File: src/rtl/dcp_tx_print.sv
// dcp_tx_print: output formatter of the debug control panel.
// Executes one print request from the DCP command FSM and returns
// completion via a four-phase req_tx/ack_tx handshake.
// A request is a raw character or a 32-bit word printed as ASCII hex.
// Optional build macro: DCP_TX_CRLF_EN (raw 0x0A is expanded to 0x0D 0x0A).
// Parameters:
//   HEX_DIGITS - low-order nibbles printed for a hex request (1..8), MSB first
//   UPPER_HEX  - 1: A-F upper case, 0: a-f lower case
// Ports:
//   clk, rstn        - clock, asynchronous active-low reset
//   req_tx, type_tx  - request level; 0 raw dout_tx[7:0], 1 hex word
//   dout_tx          - data to print, sampled only at capture
//   ack_tx           - request complete, held until req_tx is low
//   d_tx/vld_tx/rdy_tx - byte stream to the UART transmitter
//   busy             - high outside IDLE
module dcp_tx_print #(
  parameter int unsigned HEX_DIGITS = 8,
  parameter bit          UPPER_HEX  = 1'b1
) (
  input  logic        clk,
  input  logic        rstn,
  input  logic        req_tx,
  input  logic        type_tx,
  input  logic [31:0] dout_tx,
  output logic        ack_tx,
  output logic [7:0]  d_tx,
  output logic        vld_tx,
  input  logic        rdy_tx,
  output logic        busy
);

  typedef enum logic [1:0] {IDLE, SEND, DONE} state_t;

  state_t      state, state_nxt;
  logic [3:0]  cnt, cnt_nxt;
  logic        cap_type, cap_type_nxt;
  logic [31:0] cap_data, cap_data_nxt;

  logic [2:0]  nib_sel;
  logic [3:0]  nib;
  logic [7:0]  hex_chr;
  logic [7:0]  raw_chr;
  logic [3:0]  raw_cnt;

  always_ff @(posedge clk or negedge rstn) begin
    if (!rstn) begin
      state    <= IDLE;
      cnt      <= '0;
      cap_type <= 1'b0;
      cap_data <= '0;
    end else begin
      state    <= state_nxt;
      cnt      <= cnt_nxt;
      cap_type <= cap_type_nxt;
      cap_data <= cap_data_nxt;
    end
  end

  // cnt counts bytes still to send, so the current hex digit k maps to
  // nibble HEX_DIGITS-1-k = cnt-1 without a separate digit index.
  always_comb begin
    nib_sel = 3'(cnt - 4'd1);
    nib     = cap_data[{nib_sel, 2'b00} +: 4];
    if (nib < 4'd10)
      hex_chr = 8'h30 + {4'h0, nib};
    else
      hex_chr = (UPPER_HEX ? 8'h41 : 8'h61) + {4'h0, nib} - 8'd10;
  end

`ifdef DCP_TX_CRLF_EN
  always_comb begin
    raw_chr = cap_data[7:0];
    if (cap_data[7:0] == 8'h0A && cnt == 4'd2)
      raw_chr = 8'h0D;
    raw_cnt = (dout_tx[7:0] == 8'h0A) ? 4'd2 : 4'd1;
  end
`else
  always_comb begin
    raw_chr = cap_data[7:0];
    raw_cnt = 4'd1;
  end
`endif

  always_comb begin
    state_nxt    = state;
    cnt_nxt      = cnt;
    cap_type_nxt = cap_type;
    cap_data_nxt = cap_data;
    vld_tx       = 1'b0;
    ack_tx       = 1'b0;
    busy         = 1'b1;
    d_tx         = '0;
    case (state)
      IDLE: begin
        busy = 1'b0;
        if (req_tx) begin
          cap_type_nxt = type_tx;
          cap_data_nxt = dout_tx;
          cnt_nxt      = type_tx ? 4'(HEX_DIGITS) : raw_cnt;
          state_nxt    = SEND;
        end
      end
      SEND: begin
        vld_tx = 1'b1;
        d_tx   = cap_type ? hex_chr : raw_chr;
        if (rdy_tx) begin
          if (cnt == 4'd1) begin
            cnt_nxt   = '0;
            state_nxt = DONE;
          end else begin
            cnt_nxt = cnt - 4'd1;
          end
        end
      end
      DONE: begin
        ack_tx = 1'b1;
        if (!req_tx)
          state_nxt = IDLE;
      end
      default: state_nxt = IDLE;
    endcase
  end

endmodule

File: config.mk
export PLATFORM = asap7
export DESIGN_NAME = dcp_tx_print
export DESIGN_NICKNAME = d
export VERILOG_FILES = /design/src/rtl/dcp_tx_print.sv
export SDC_FILE = /design/constraint.sdc
export NUM_CORES = 1
export LEC_CHECK = 0
export BUFFER_PORTS_ARGS = -buffer_cell BUFx4_ASAP7_75t_R
export CAP_MARGIN = 20
export CORE_UTILIZATION = 50
export CORNER = BC
export DETAILED_ROUTE_END_ITERATION = 10
export MAX_ROUTING_LAYER = M5
export PLACE_DENSITY = 0.71
export REMOVE_ABC_BUFFERS = 1
export SKIP_CTS_REPAIR_TIMING = 1
export SYNTH_ARGS = -nofsm -noshare
export SYNTH_HDL_FRONTEND = slang
export SYNTH_SLANG_ARGS = --single-unit
File: constraint.sdc
# times in ps, capacitances in fF
create_clock -name clk -period 770 [get_ports clk]
set_clock_uncertainty 20 [all_clocks]
set_input_delay 115.5 -clock clk [delete_from_list [all_inputs] [get_ports clk]]
set_output_delay 115.5 -clock clk [all_outputs]
set_load 5 [all_outputs]
==> results.sh, run 1 <==
export IMPL_row_count=29
export IMPL_holdCritStartpoint="cap_data[28]"
export IMPL_async_reset_ff_frac=1.00
export IMPL_leakage_nw=18.9
export IMPL_reg2regPathDepth=4
export IMPL_startpoint_type="flop"
export IMPL_p_sw_frac=0.439
export IMPL_hp_class="reg2reg"
export IMPL_fin_area_um2=40.2
export IMPL_ant_nets=0
export IMPL_p_sw_mw=0.240
export IMPL_finalCoreUtilization=0.639
export IMPL_power_mw=0.545
export IMPL_hold_depth=2
export IMPL_gp_congestion=0.577
export IMPL_fmax_mhz=2190
export IMPL_clock_power_share=0.087
export IMPL_fin_crit_ps=456
export IMPL_die_area_um2=102
export IMPL_synth_seq_cells=39
export IMPL_overflow=0
export IMPL_clk_path_buf_depth=2
export IMPL_drtIter0Drc=33
export IMPL_synthesis_area_um2=32.7
export IMPL_grt_total_usage=0.100
export IMPL_drv_slew=0
export IMPL_die_x_um=10.1
export IMPL_syn_inst=232
export IMPL_m2_length_um=241
export IMPL_cts_tree="built"
export IMPL_multiInputGateArea_um2=15.6
export IMPL_wl_m4_um=61
export IMPL_seqCellArea_um2=14.8
export IMPL_clkLatencyLatePin_ps=39
export IMPL_nNetsFinal=345
export IMPL_pwr_share_seq=0.319
export IMPL_grt_pass1_wl_mm=1.00
export IMPL_r2r_slack_ps=502
export IMPL_finalHoldViolCount=0
export IMPL_fp_dieH_um=10.1
export IMPL_rr_startpoint="state[1]"
export IMPL_root_buffer="BUFx2"
export IMPL_intPower_mw=0.306
export IMPL_wirelength_um=610
export IMPL_maxCapViolations=0
export IMPL_wl_m3_um=285
export IMPL_crit_required_ps=635
export IMPL_core_area_um2=63.0
export IMPL_drive_above_1_share=0.265
export IMPL_cp_end_kind="output port"
export IMPL_areaGrowthSynthToFinish_pct=23.1
export IMPL_ys_flop_type="DFFASRHQNx1"
export IMPL_status="complete, no violations"
export IMPL_cts_sinks=39
export IMPL_dp_hpwl_um=441
export IMPL_finalCritPeriodShare=0.592
export IMPL_r2r_end="cnt[0]"
export IMPL_crit_type="reg2out"
export IMPL_grt_pass1_vias=2192
export IMPL_yosysWarnings=1
export IMPL_rsz0062_at_grt="false"
export IMPL_vias=2336
export IMPL_relSlewSlack=0.209
export IMPL_combPwrFrac=0.594
export IMPL_start_util=0.519
export IMPL_dr_pass1_iters=3
export IMPL_cts_buffers=5
export IMPL_setup_tns_ps=0
export IMPL_ir_drop_v=0.00266
export IMPL_ys_seq_area_frac=0.452
export IMPL_wire_per_inst_um=1.66
export IMPL_setup_viol=0
export IMPL_place_area_um2=39.5
export IMPL_syn_avg_cell_area_um2=0.141
export IMPL_synth_cell_types=33
export IMPL_tightest_slew_ps=253
export IMPL_grt_max_degree=70
export IMPL_viasPerCell=6.37
export IMPL_drc=0
export IMPL_n_antenna_cell=0
export IMPL_clkSlewWorstSetupHoldPaths_ps=30
export IMPL_min_to="cap_data[28]"
export IMPL_numPortBuffers=47
export IMPL_cp_max_fo=14
export IMPL_fillers=373
export IMPL_h_tree_depth=2
export IMPL_crit_arrival_ps=320
export IMPL_power_density_nw_per_um2=13600
export IMPL_io_pin_count=48
-- logic make-up after synthesis --
logic type / synth area share
AOI/OAI and AO/OA: 0.239
xor gates and xnor gates: 0.0107
buffers and inverters: 0.0705
DFF: 0.452
other: 0.00134
and+or+nand+nor: 0.227
-- critical path: stages, from the launching register on --
cell and delay (ps):
DFFASRHQNx1 81, INVx1 43, AND3x1 22, OR4x1 36
AO22x2 26, AO21x1 18, OA211x2 28, BUFx4 23
-- cell usage in the layout (no fill, tap or decap), types with 2 or more instances in the layout --
master	count
NOR2x1	37
NAND2x1	8
AO21x1	43
OA21x2	7
INVx1	18
DFFASRHQNx1	39
AOI21x1	5
BUFx2	5
AND5x1	2
AND2x2	2
AO31x2	2
AND3x1	8
OA22x2	4
AND4x1	5
OA211x2	4
OR4x1	4
BUFx4	47
OAI22x1	3
INVx3	2
XNOR2x1	2
TIEHIx1	39
OR3x1	10
OR2x2	2
-- power groups by stage --
stage               Combinational, mW  Sequential (mW)  Clock (mW)
floorplan                       0.270            0.171           0
global placement                0.320            0.176           0
detailed placement              0.323            0.176           0
CTS                             0.323            0.174      0.0479
global route                    0.337            0.178      0.0496
finish                          0.324            0.174      0.0474
-- sequential cells by signal, summed over array words and instances (netlist names) --
register  flops
cap_data     32
cnt           4
state         2
cap_type      1
-- per-layer routing --
metal,up-vias,share of wire,GRT usage
M5,0,0.034,0.0249
M1,904,-,-
M2,1259,0.40,0.178
M7,-,0,-
M3,149,0.47,0.149
M4,24,0.10,0.0255
M6,0,0,-
-- through the flow --
stage               setup WS [ps]  cells  hold slack (ps)
global route                  308    367             35.7
detailed placement            366    359             32.7
finish                        314    367             33.1
global placement              371    359             32.6
CTS                           318    367             33.2
floorplan                     376    254             30.7
-- area by class of cell --
class / instances / area share
flip-flops and latches: 39 / 0.367
clock buffers: 6 / 0.0149
repair buffers: 47 / 0.119
multi-input cells: 156 / 0.387
well taps: 58 / 0.0420
tie cells: 39 / 0.0424
clock inverters: 2 / 0.00435
inverters: 20 / 0.0228
-- synth_stat cells (all sizes together), types with 3 or more instances --
master / instances / area, um^2
OR4: 4 / 0.408
AOI21: 5 / 0.583
OA22: 4 / 0.583
OA211: 4 / 0.467
AND3: 9 / 0.787
DFFASRHQN: 39 / 14.8
OR3: 10 / 0.875
OA21: 7 / 0.714
NOR2: 37 / 3.24
OAI22: 3 / 0.437
NAND2: 9 / 0.846
INV: 20 / 0.919
AO21: 43 / 3.76
BUF: 16 / 1.39
AND4: 5 / 0.510
-- worst max-delay path by stage --
stage,from,end,slack [ps],cells after the start
after CTS,cnt[0],d_tx[6],318,7
final,cnt[0],d_tx[6],314,7
after global routing,cnt[0],d_tx[6],308,7
after floorplan,req_tx,cnt[0],376,4
after global placement,cnt[0],d_tx[6],371,7
after detailed placement,cnt[0],d_tx[6],366,7
Power figures use the tool's default switching activity.
==> run 2, diff against run 1 <==
--- a/config.mk
+++ b/config.mk
@@ -11,7 +11,7 @@
 export CORNER = BC
 export DETAILED_ROUTE_END_ITERATION = 10
 export MAX_ROUTING_LAYER = M5
-export PLACE_DENSITY = 0.71
+export PLACE_DENSITY = 0.74
 export REMOVE_ABC_BUFFERS = 1
 export SKIP_CTS_REPAIR_TIMING = 1
 export SYNTH_ARGS = -nofsm -noshare
==> constraint.sdc (replaced) <==
# times in ps, capacitances in fF
create_clock -name clk -period 391 [get_ports clk]
set_clock_uncertainty 20 [all_clocks]
set_input_delay 58.65 -clock clk [delete_from_list [all_inputs] [get_ports clk]]
set_output_delay 58.65 -clock clk [all_outputs]
set_load 5 [all_outputs]
==> run 2 against run 1 <==
  * Clock-buffer cell count unchanged
  * Sequential power increased by 92%
  * Setup slack got worse by 300 ps
  * Register-to-register slack got worse by 350 ps
  * Combinational power increased by 100%
  * Non-clock buffer count increased by 5
  * Highest routed layer unchanged
==> results.sh, run 2 (synthesized netlist as in run 1, its figures left out) <==
export IMPL_status="complete, no violations"
export IMPL_mostFrequentLayoutCells="BUFx4, AO21x1, DFFASRHQNx1, TIEHIx1, NOR2x1"
export IMPL_grt_use_m2=0.179
export IMPL_root_buffer="BUFx2"
export IMPL_drtIter0Drc=43
export IMPL_tightest_slew_ps=129
export IMPL_nNetsFinal=350
export IMPL_ir_drop_v=0.00544
export IMPL_grt_pass1_vias=2163
export IMPL_rsz0062_at_grt="false"
export IMPL_finalCoreUtilization=0.647
export IMPL_crit_arrival_ps=296
export IMPL_path_cells="INVx3 -> XNOR2x1 -> AND4x1 -> NOR2x1 -> AO21x1 -> OA211x2 -> BUFx4"
export IMPL_dp_hpwl_um=448
export IMPL_slowest_delay_ps=76
export IMPL_cts_buffers=5
export IMPL_row_count=29
export IMPL_hp_class="in2async"
export IMPL_maxCapViolations=0
export IMPL_gp_congestion=0.594
export IMPL_wirelength_um=603
export IMPL_setup_viol=0
export IMPL_crit_type="reg2out"
export IMPL_crit_required_ps=312
export IMPL_areaGrowthSynthToFinish_pct=24.6
export IMPL_dr_pass1_iters=4
export IMPL_finalCritPeriodShare=0.959
export IMPL_clk_path_buf_depth=2
export IMPL_wire_per_inst_um=1.62
export IMPL_drv_slew=0
export IMPL_start_util=0.519
export IMPL_leakage_nw=19.3
export IMPL_fp_dieH_um=10.1
export IMPL_drive_above_1_share=0.277
export IMPL_holdWs_ps=4.25
export IMPL_grt_util_m4=0.0239
export IMPL_numPortBuffers=47
export IMPL_vias=2315
export IMPL_io_pin_count=48
export IMPL_rr_startpoint="state[0]"
export IMPL_viasPerCell=6.22
export IMPL_grt_use_m3=0.145
export IMPL_reg2regPathDepth=6
export IMPL_cp_max_fo=10
export IMPL_grt_total_usage=0.0979
export IMPL_clkSlewWorstSetupHoldPaths_ps=29
export IMPL_largest_register_ffs=32
export IMPL_cts_sinks=39
export IMPL_clkLatencyLatePin_ps=40
export IMPL_startpoint_type="flop"
export IMPL_cts_tree="built"
export IMPL_n_antenna_cell=0
export IMPL_die_x_um=10.1
export IMPL_grt_pass1_wl_um=987
export IMPL_r2r_end="cnt[0]"
export IMPL_power_density_nw_per_um2=26600
export IMPL_relSlewSlack=0.596
export IMPL_busiest_layer="M2"
export IMPL_h_tree_depth=2
export IMPL_die_area_um2=102
export IMPL_r2r_slack_ps=150
export IMPL_power_mw=1.08
export IMPL_top_register="cap_data"
export IMPL_finalHoldViolCount=0
export IMPL_ant_nets=0
export IMPL_mostFrequentLayoutCell="BUFx4"
export IMPL_cp_end_kind="output port"
export IMPL_drc=0
export IMPL_grt_max_degree=40
export IMPL_core_area_um2=63.0
export IMPL_top_regs="cap_data x32, cnt x4, state x2"
export IMPL_cp_slowest_cell="DFFASRHQNx1"
export IMPL_fin_crit_ps=375
export IMPL_overflow=0
export IMPL_fmax_mhz=2670
[run 2: cell count changes in the layout (fill, tap and decap cells not counted)]
cell and delta:
BUFx3 +4, BUFx6f +1
[run 2: layer usage]
metal / wire length, um / vias up
M1: - / 913
M7: 0 / -
M6: 0 / 0
M3: 281 / 140
M4: 47 / 24
M5: 22 / 0
M2: 251 / 1238
[run 2: through the flow]
step / cell area (um^2) / setup TNS [ps] / worst slack [ps] / instances
2_1_floorplan: 33.0 / 0 / 53.9 / 254
3_3_place_gp: 39.6 / 0 / 50.0 / 360
3_5_place_dp: 39.6 / 0 / 45.6 / 360
4_1_cts: 40.4 / -1.61 / -1.61 / 368
5_1_grt: 40.7 / 0 / 10.1 / 372
6_report: 40.7 / 0 / 15.9 / 372
[run 2: critical path, delay by kind of cell (launching register included)]
| kind | cells | cell delay [ps] |
|---|---|---|
| compound gates | 2 | 52 |
| xor+xnor | 1 | 25 |
| simple gates | 2 | 50 |
| buf+inv | 2 | 49 |
| flops | 1 | 76 |
[run 2: layout make-up]
class / count / area [um^2]
clock buffers: 6 / 0.598
clock inverters: 2 / 0.175
fillers: 371 / 22.3
inverters: 20 / 0.919
multi-input cells: 156 / 15.6
flip-flops and latches: 39 / 14.8
well taps: 58 / 1.69
tie cells: 39 / 1.71
repair buffers: 52 / 5.29
[run 2: power by group]
group	internal [mW]	total [mW]	switching, mW
combinational	0.315	0.655	0.340
sequential	0.254	0.334	0.0807
clock	0.0385	0.0931	0.0546
[run 2: worst max path at each step]
stage | startpoint | endpoint | cells past startpoint
finish | cnt[2] | d_tx[6] | 7
global route | cnt[1] | d_tx[6] | 7
CTS | cnt[0] | d_tx[6] | 7
detailed placement | cnt[0] | d_tx[6] | 7
global placement | cnt[0] | d_tx[6] | 7
floorplan | req_tx | cnt[0] | 4
==> run 3, diff against run 2 <==
--- a/config.mk
+++ b/config.mk
@@ -7,11 +7,11 @@
 export LEC_CHECK = 0
 export BUFFER_PORTS_ARGS = -buffer_cell BUFx4_ASAP7_75t_R
 export CAP_MARGIN = 20
-export CORE_UTILIZATION = 50
+export CORE_UTILIZATION = 51
 export CORNER = BC
 export DETAILED_ROUTE_END_ITERATION = 10
 export MAX_ROUTING_LAYER = M5
-export PLACE_DENSITY = 0.74
+export PLACE_DENSITY = 0.75
 export REMOVE_ABC_BUFFERS = 1
 export SKIP_CTS_REPAIR_TIMING = 1
 export SYNTH_ARGS = -nofsm -noshare
==> run 3 against run 2 <==
  * Register-to-register slack improved by 3 ps
  * Non-clock buffer count fell by 2
  * Combinational power fell by 0.9%
  * Via count barely moved
==> results.sh, run 3 (synthesized netlist as in run 1, its figures left out) <==
export IMPL_cts_sinks=39
export IMPL_h_tree_depth=2
export IMPL_mostFrequentLayoutCells="BUFx4, AO21x1, DFFASRHQNx1, TIEHIx1, NOR2x1"
export IMPL_maxCapViolations=0
export IMPL_path_cells="OR2x2 -> OA22x2 -> AND4x1 -> NOR2x1 -> AO21x1 -> OA211x2 -> BUFx4"
export IMPL_n_antenna_cell=0
export IMPL_viasPerCell=6.25
export IMPL_finalCritPeriodShare=0.956
export IMPL_cts_buffers=5
export IMPL_largest_register_ffs=32
export IMPL_grt_max_degree=45
export IMPL_dp_slack_ps=46.1
export IMPL_finalNonFillerCells=370
export IMPL_startpoint_type="flop"
export IMPL_io_pin_count=48
export IMPL_grt_total_usage=0.101
export IMPL_cp_end_kind="output port"
export IMPL_drv_slew=0
export IMPL_die_area_um2=100
export IMPL_root_buffer="BUFx2"
export IMPL_power_density_nw_per_um2=26400
export IMPL_rsz0062_at_grt="false"
export IMPL_reg2regPathDepth=6
export IMPL_nNetsFinal=348
export IMPL_row_count=29
export IMPL_fillers=338
export IMPL_wirelength_um=598
export IMPL_slowest_delay_ps=75
export IMPL_fin_area_um2=40.6
export IMPL_dp_hpwl_um=446
export IMPL_clkSlewWorstSetupHoldPaths_ps=29
export IMPL_crit_arrival_ps=295
export IMPL_finalCoreUtilization=0.653
export IMPL_top_register="cap_data"
export IMPL_overflow=0
export IMPL_drtIter0Drc=47
export IMPL_finalHoldViolCount=0
export IMPL_cp_max_fo=11
export IMPL_gp_congestion=0.588
export IMPL_wire_per_inst_um=1.62
export IMPL_dp_cells=360
export IMPL_clkLatencyLatePin_ps=40
export IMPL_top_regs="cap_data x32, cnt x4, state x2"
export IMPL_cts_tree="built"
export IMPL_start_util=0.526
export IMPL_cp_slowest_cell="DFFASRHQNx1"
export IMPL_areaGrowthSynthToFinish_pct=24.1
export IMPL_fp_dieH_um=10.0
export IMPL_drive_above_1_share=0.272
export IMPL_die_x_um=10.0
export IMPL_setup_viol=0
export IMPL_ir_drop_v=0.00518
export IMPL_numPortBuffers=47
export IMPL_clk_path_buf_depth=2
export IMPL_power_mw=1.07
export IMPL_grt_pass1_vias=2100
export IMPL_fin_crit_ps=374
export IMPL_crit_required_ps=312
export IMPL_drc=0
export IMPL_fmax_mhz=2680
export IMPL_place_area_um2=39.6
export IMPL_crit_path_start="cnt[1]"
export IMPL_ant_nets=0
export IMPL_hp_class="in2async"
export IMPL_leakage_nw=19.1
export IMPL_vias=2313
export IMPL_rr_startpoint="state[0]"
export IMPL_core_area_um2=62.2
export IMPL_tightest_slew_ps=146
export IMPL_dr_pass1_iters=2
export IMPL_grt_pass1_wl_mm=1.00
export IMPL_status="complete, no violations"
export IMPL_mostFrequentLayoutCell="BUFx4"
export IMPL_layout_setup_ws_ps=17.2
export IMPL_crit_type="reg2out"
export IMPL_relSlewSlack=0.544
## run 3: path summary, 6_finish.rpt
check                          endpoint  slack (ps)
max                             d_tx[6]          17
min                         cap_data[8]           6
max reg2reg                      cnt[0]         152
min reg2reg                      cnt[0]          33
max in group asynchronous  cap_data[26]         320
min in group clk           cap_data[23]          12
## run 3: power by group
group	switching (mW)	total (mW)	internal, mW
sequential	0.0818	0.335	0.254
combinational	0.337	0.649	0.313
clock	0.0529	0.0855	0.0326
## run 3: layout make-up
cell class | count | area [um^2] | area share
multi-input combinational | 156 | 15.6 | 0.384
sequential | 39 | 14.8 | 0.364
timing repair buffer | 50 | 5.18 | 0.128
tie | 39 | 1.71 | 0.0421
tap | 58 | 1.69 | 0.0417
inverter | 20 | 0.919 | 0.0226
clock buffer | 6 | 0.539 | 0.0133
clock inverter | 2 | 0.175 | 0.00431
## run 3: worst max-delay path: cells and delay by family, from the launching register on
family	cells	cell delay, ps
buf+inv	1	23
flops	1	75
simple gates	3	81
compound gates	3	73
## run 3: layer usage
metal | share of wire | GRT usage | vias up | routed length (um)
M1 | - | - | 910 | -
M2 | 0.40 | 0.179 | 1255 | 240
M3 | 0.48 | 0.149 | 121 | 285
M4 | 0.079 | 0.0279 | 27 | 47
M5 | 0.040 | 0.0231 | 0 | 24
M6 | 0 | - | 0 | 0
M7 | 0 | - | - | 0
## run 3: per-stage QoR
stage / hold WS [ps] / TNS (ps)
global placement: 32.5 / 0
floorplan: 21.7 / 0
CTS: 8.05 / -2.14
detailed placement: 32.1 / 0
global route: 6.31 / 0
finish: 5.77 / 0
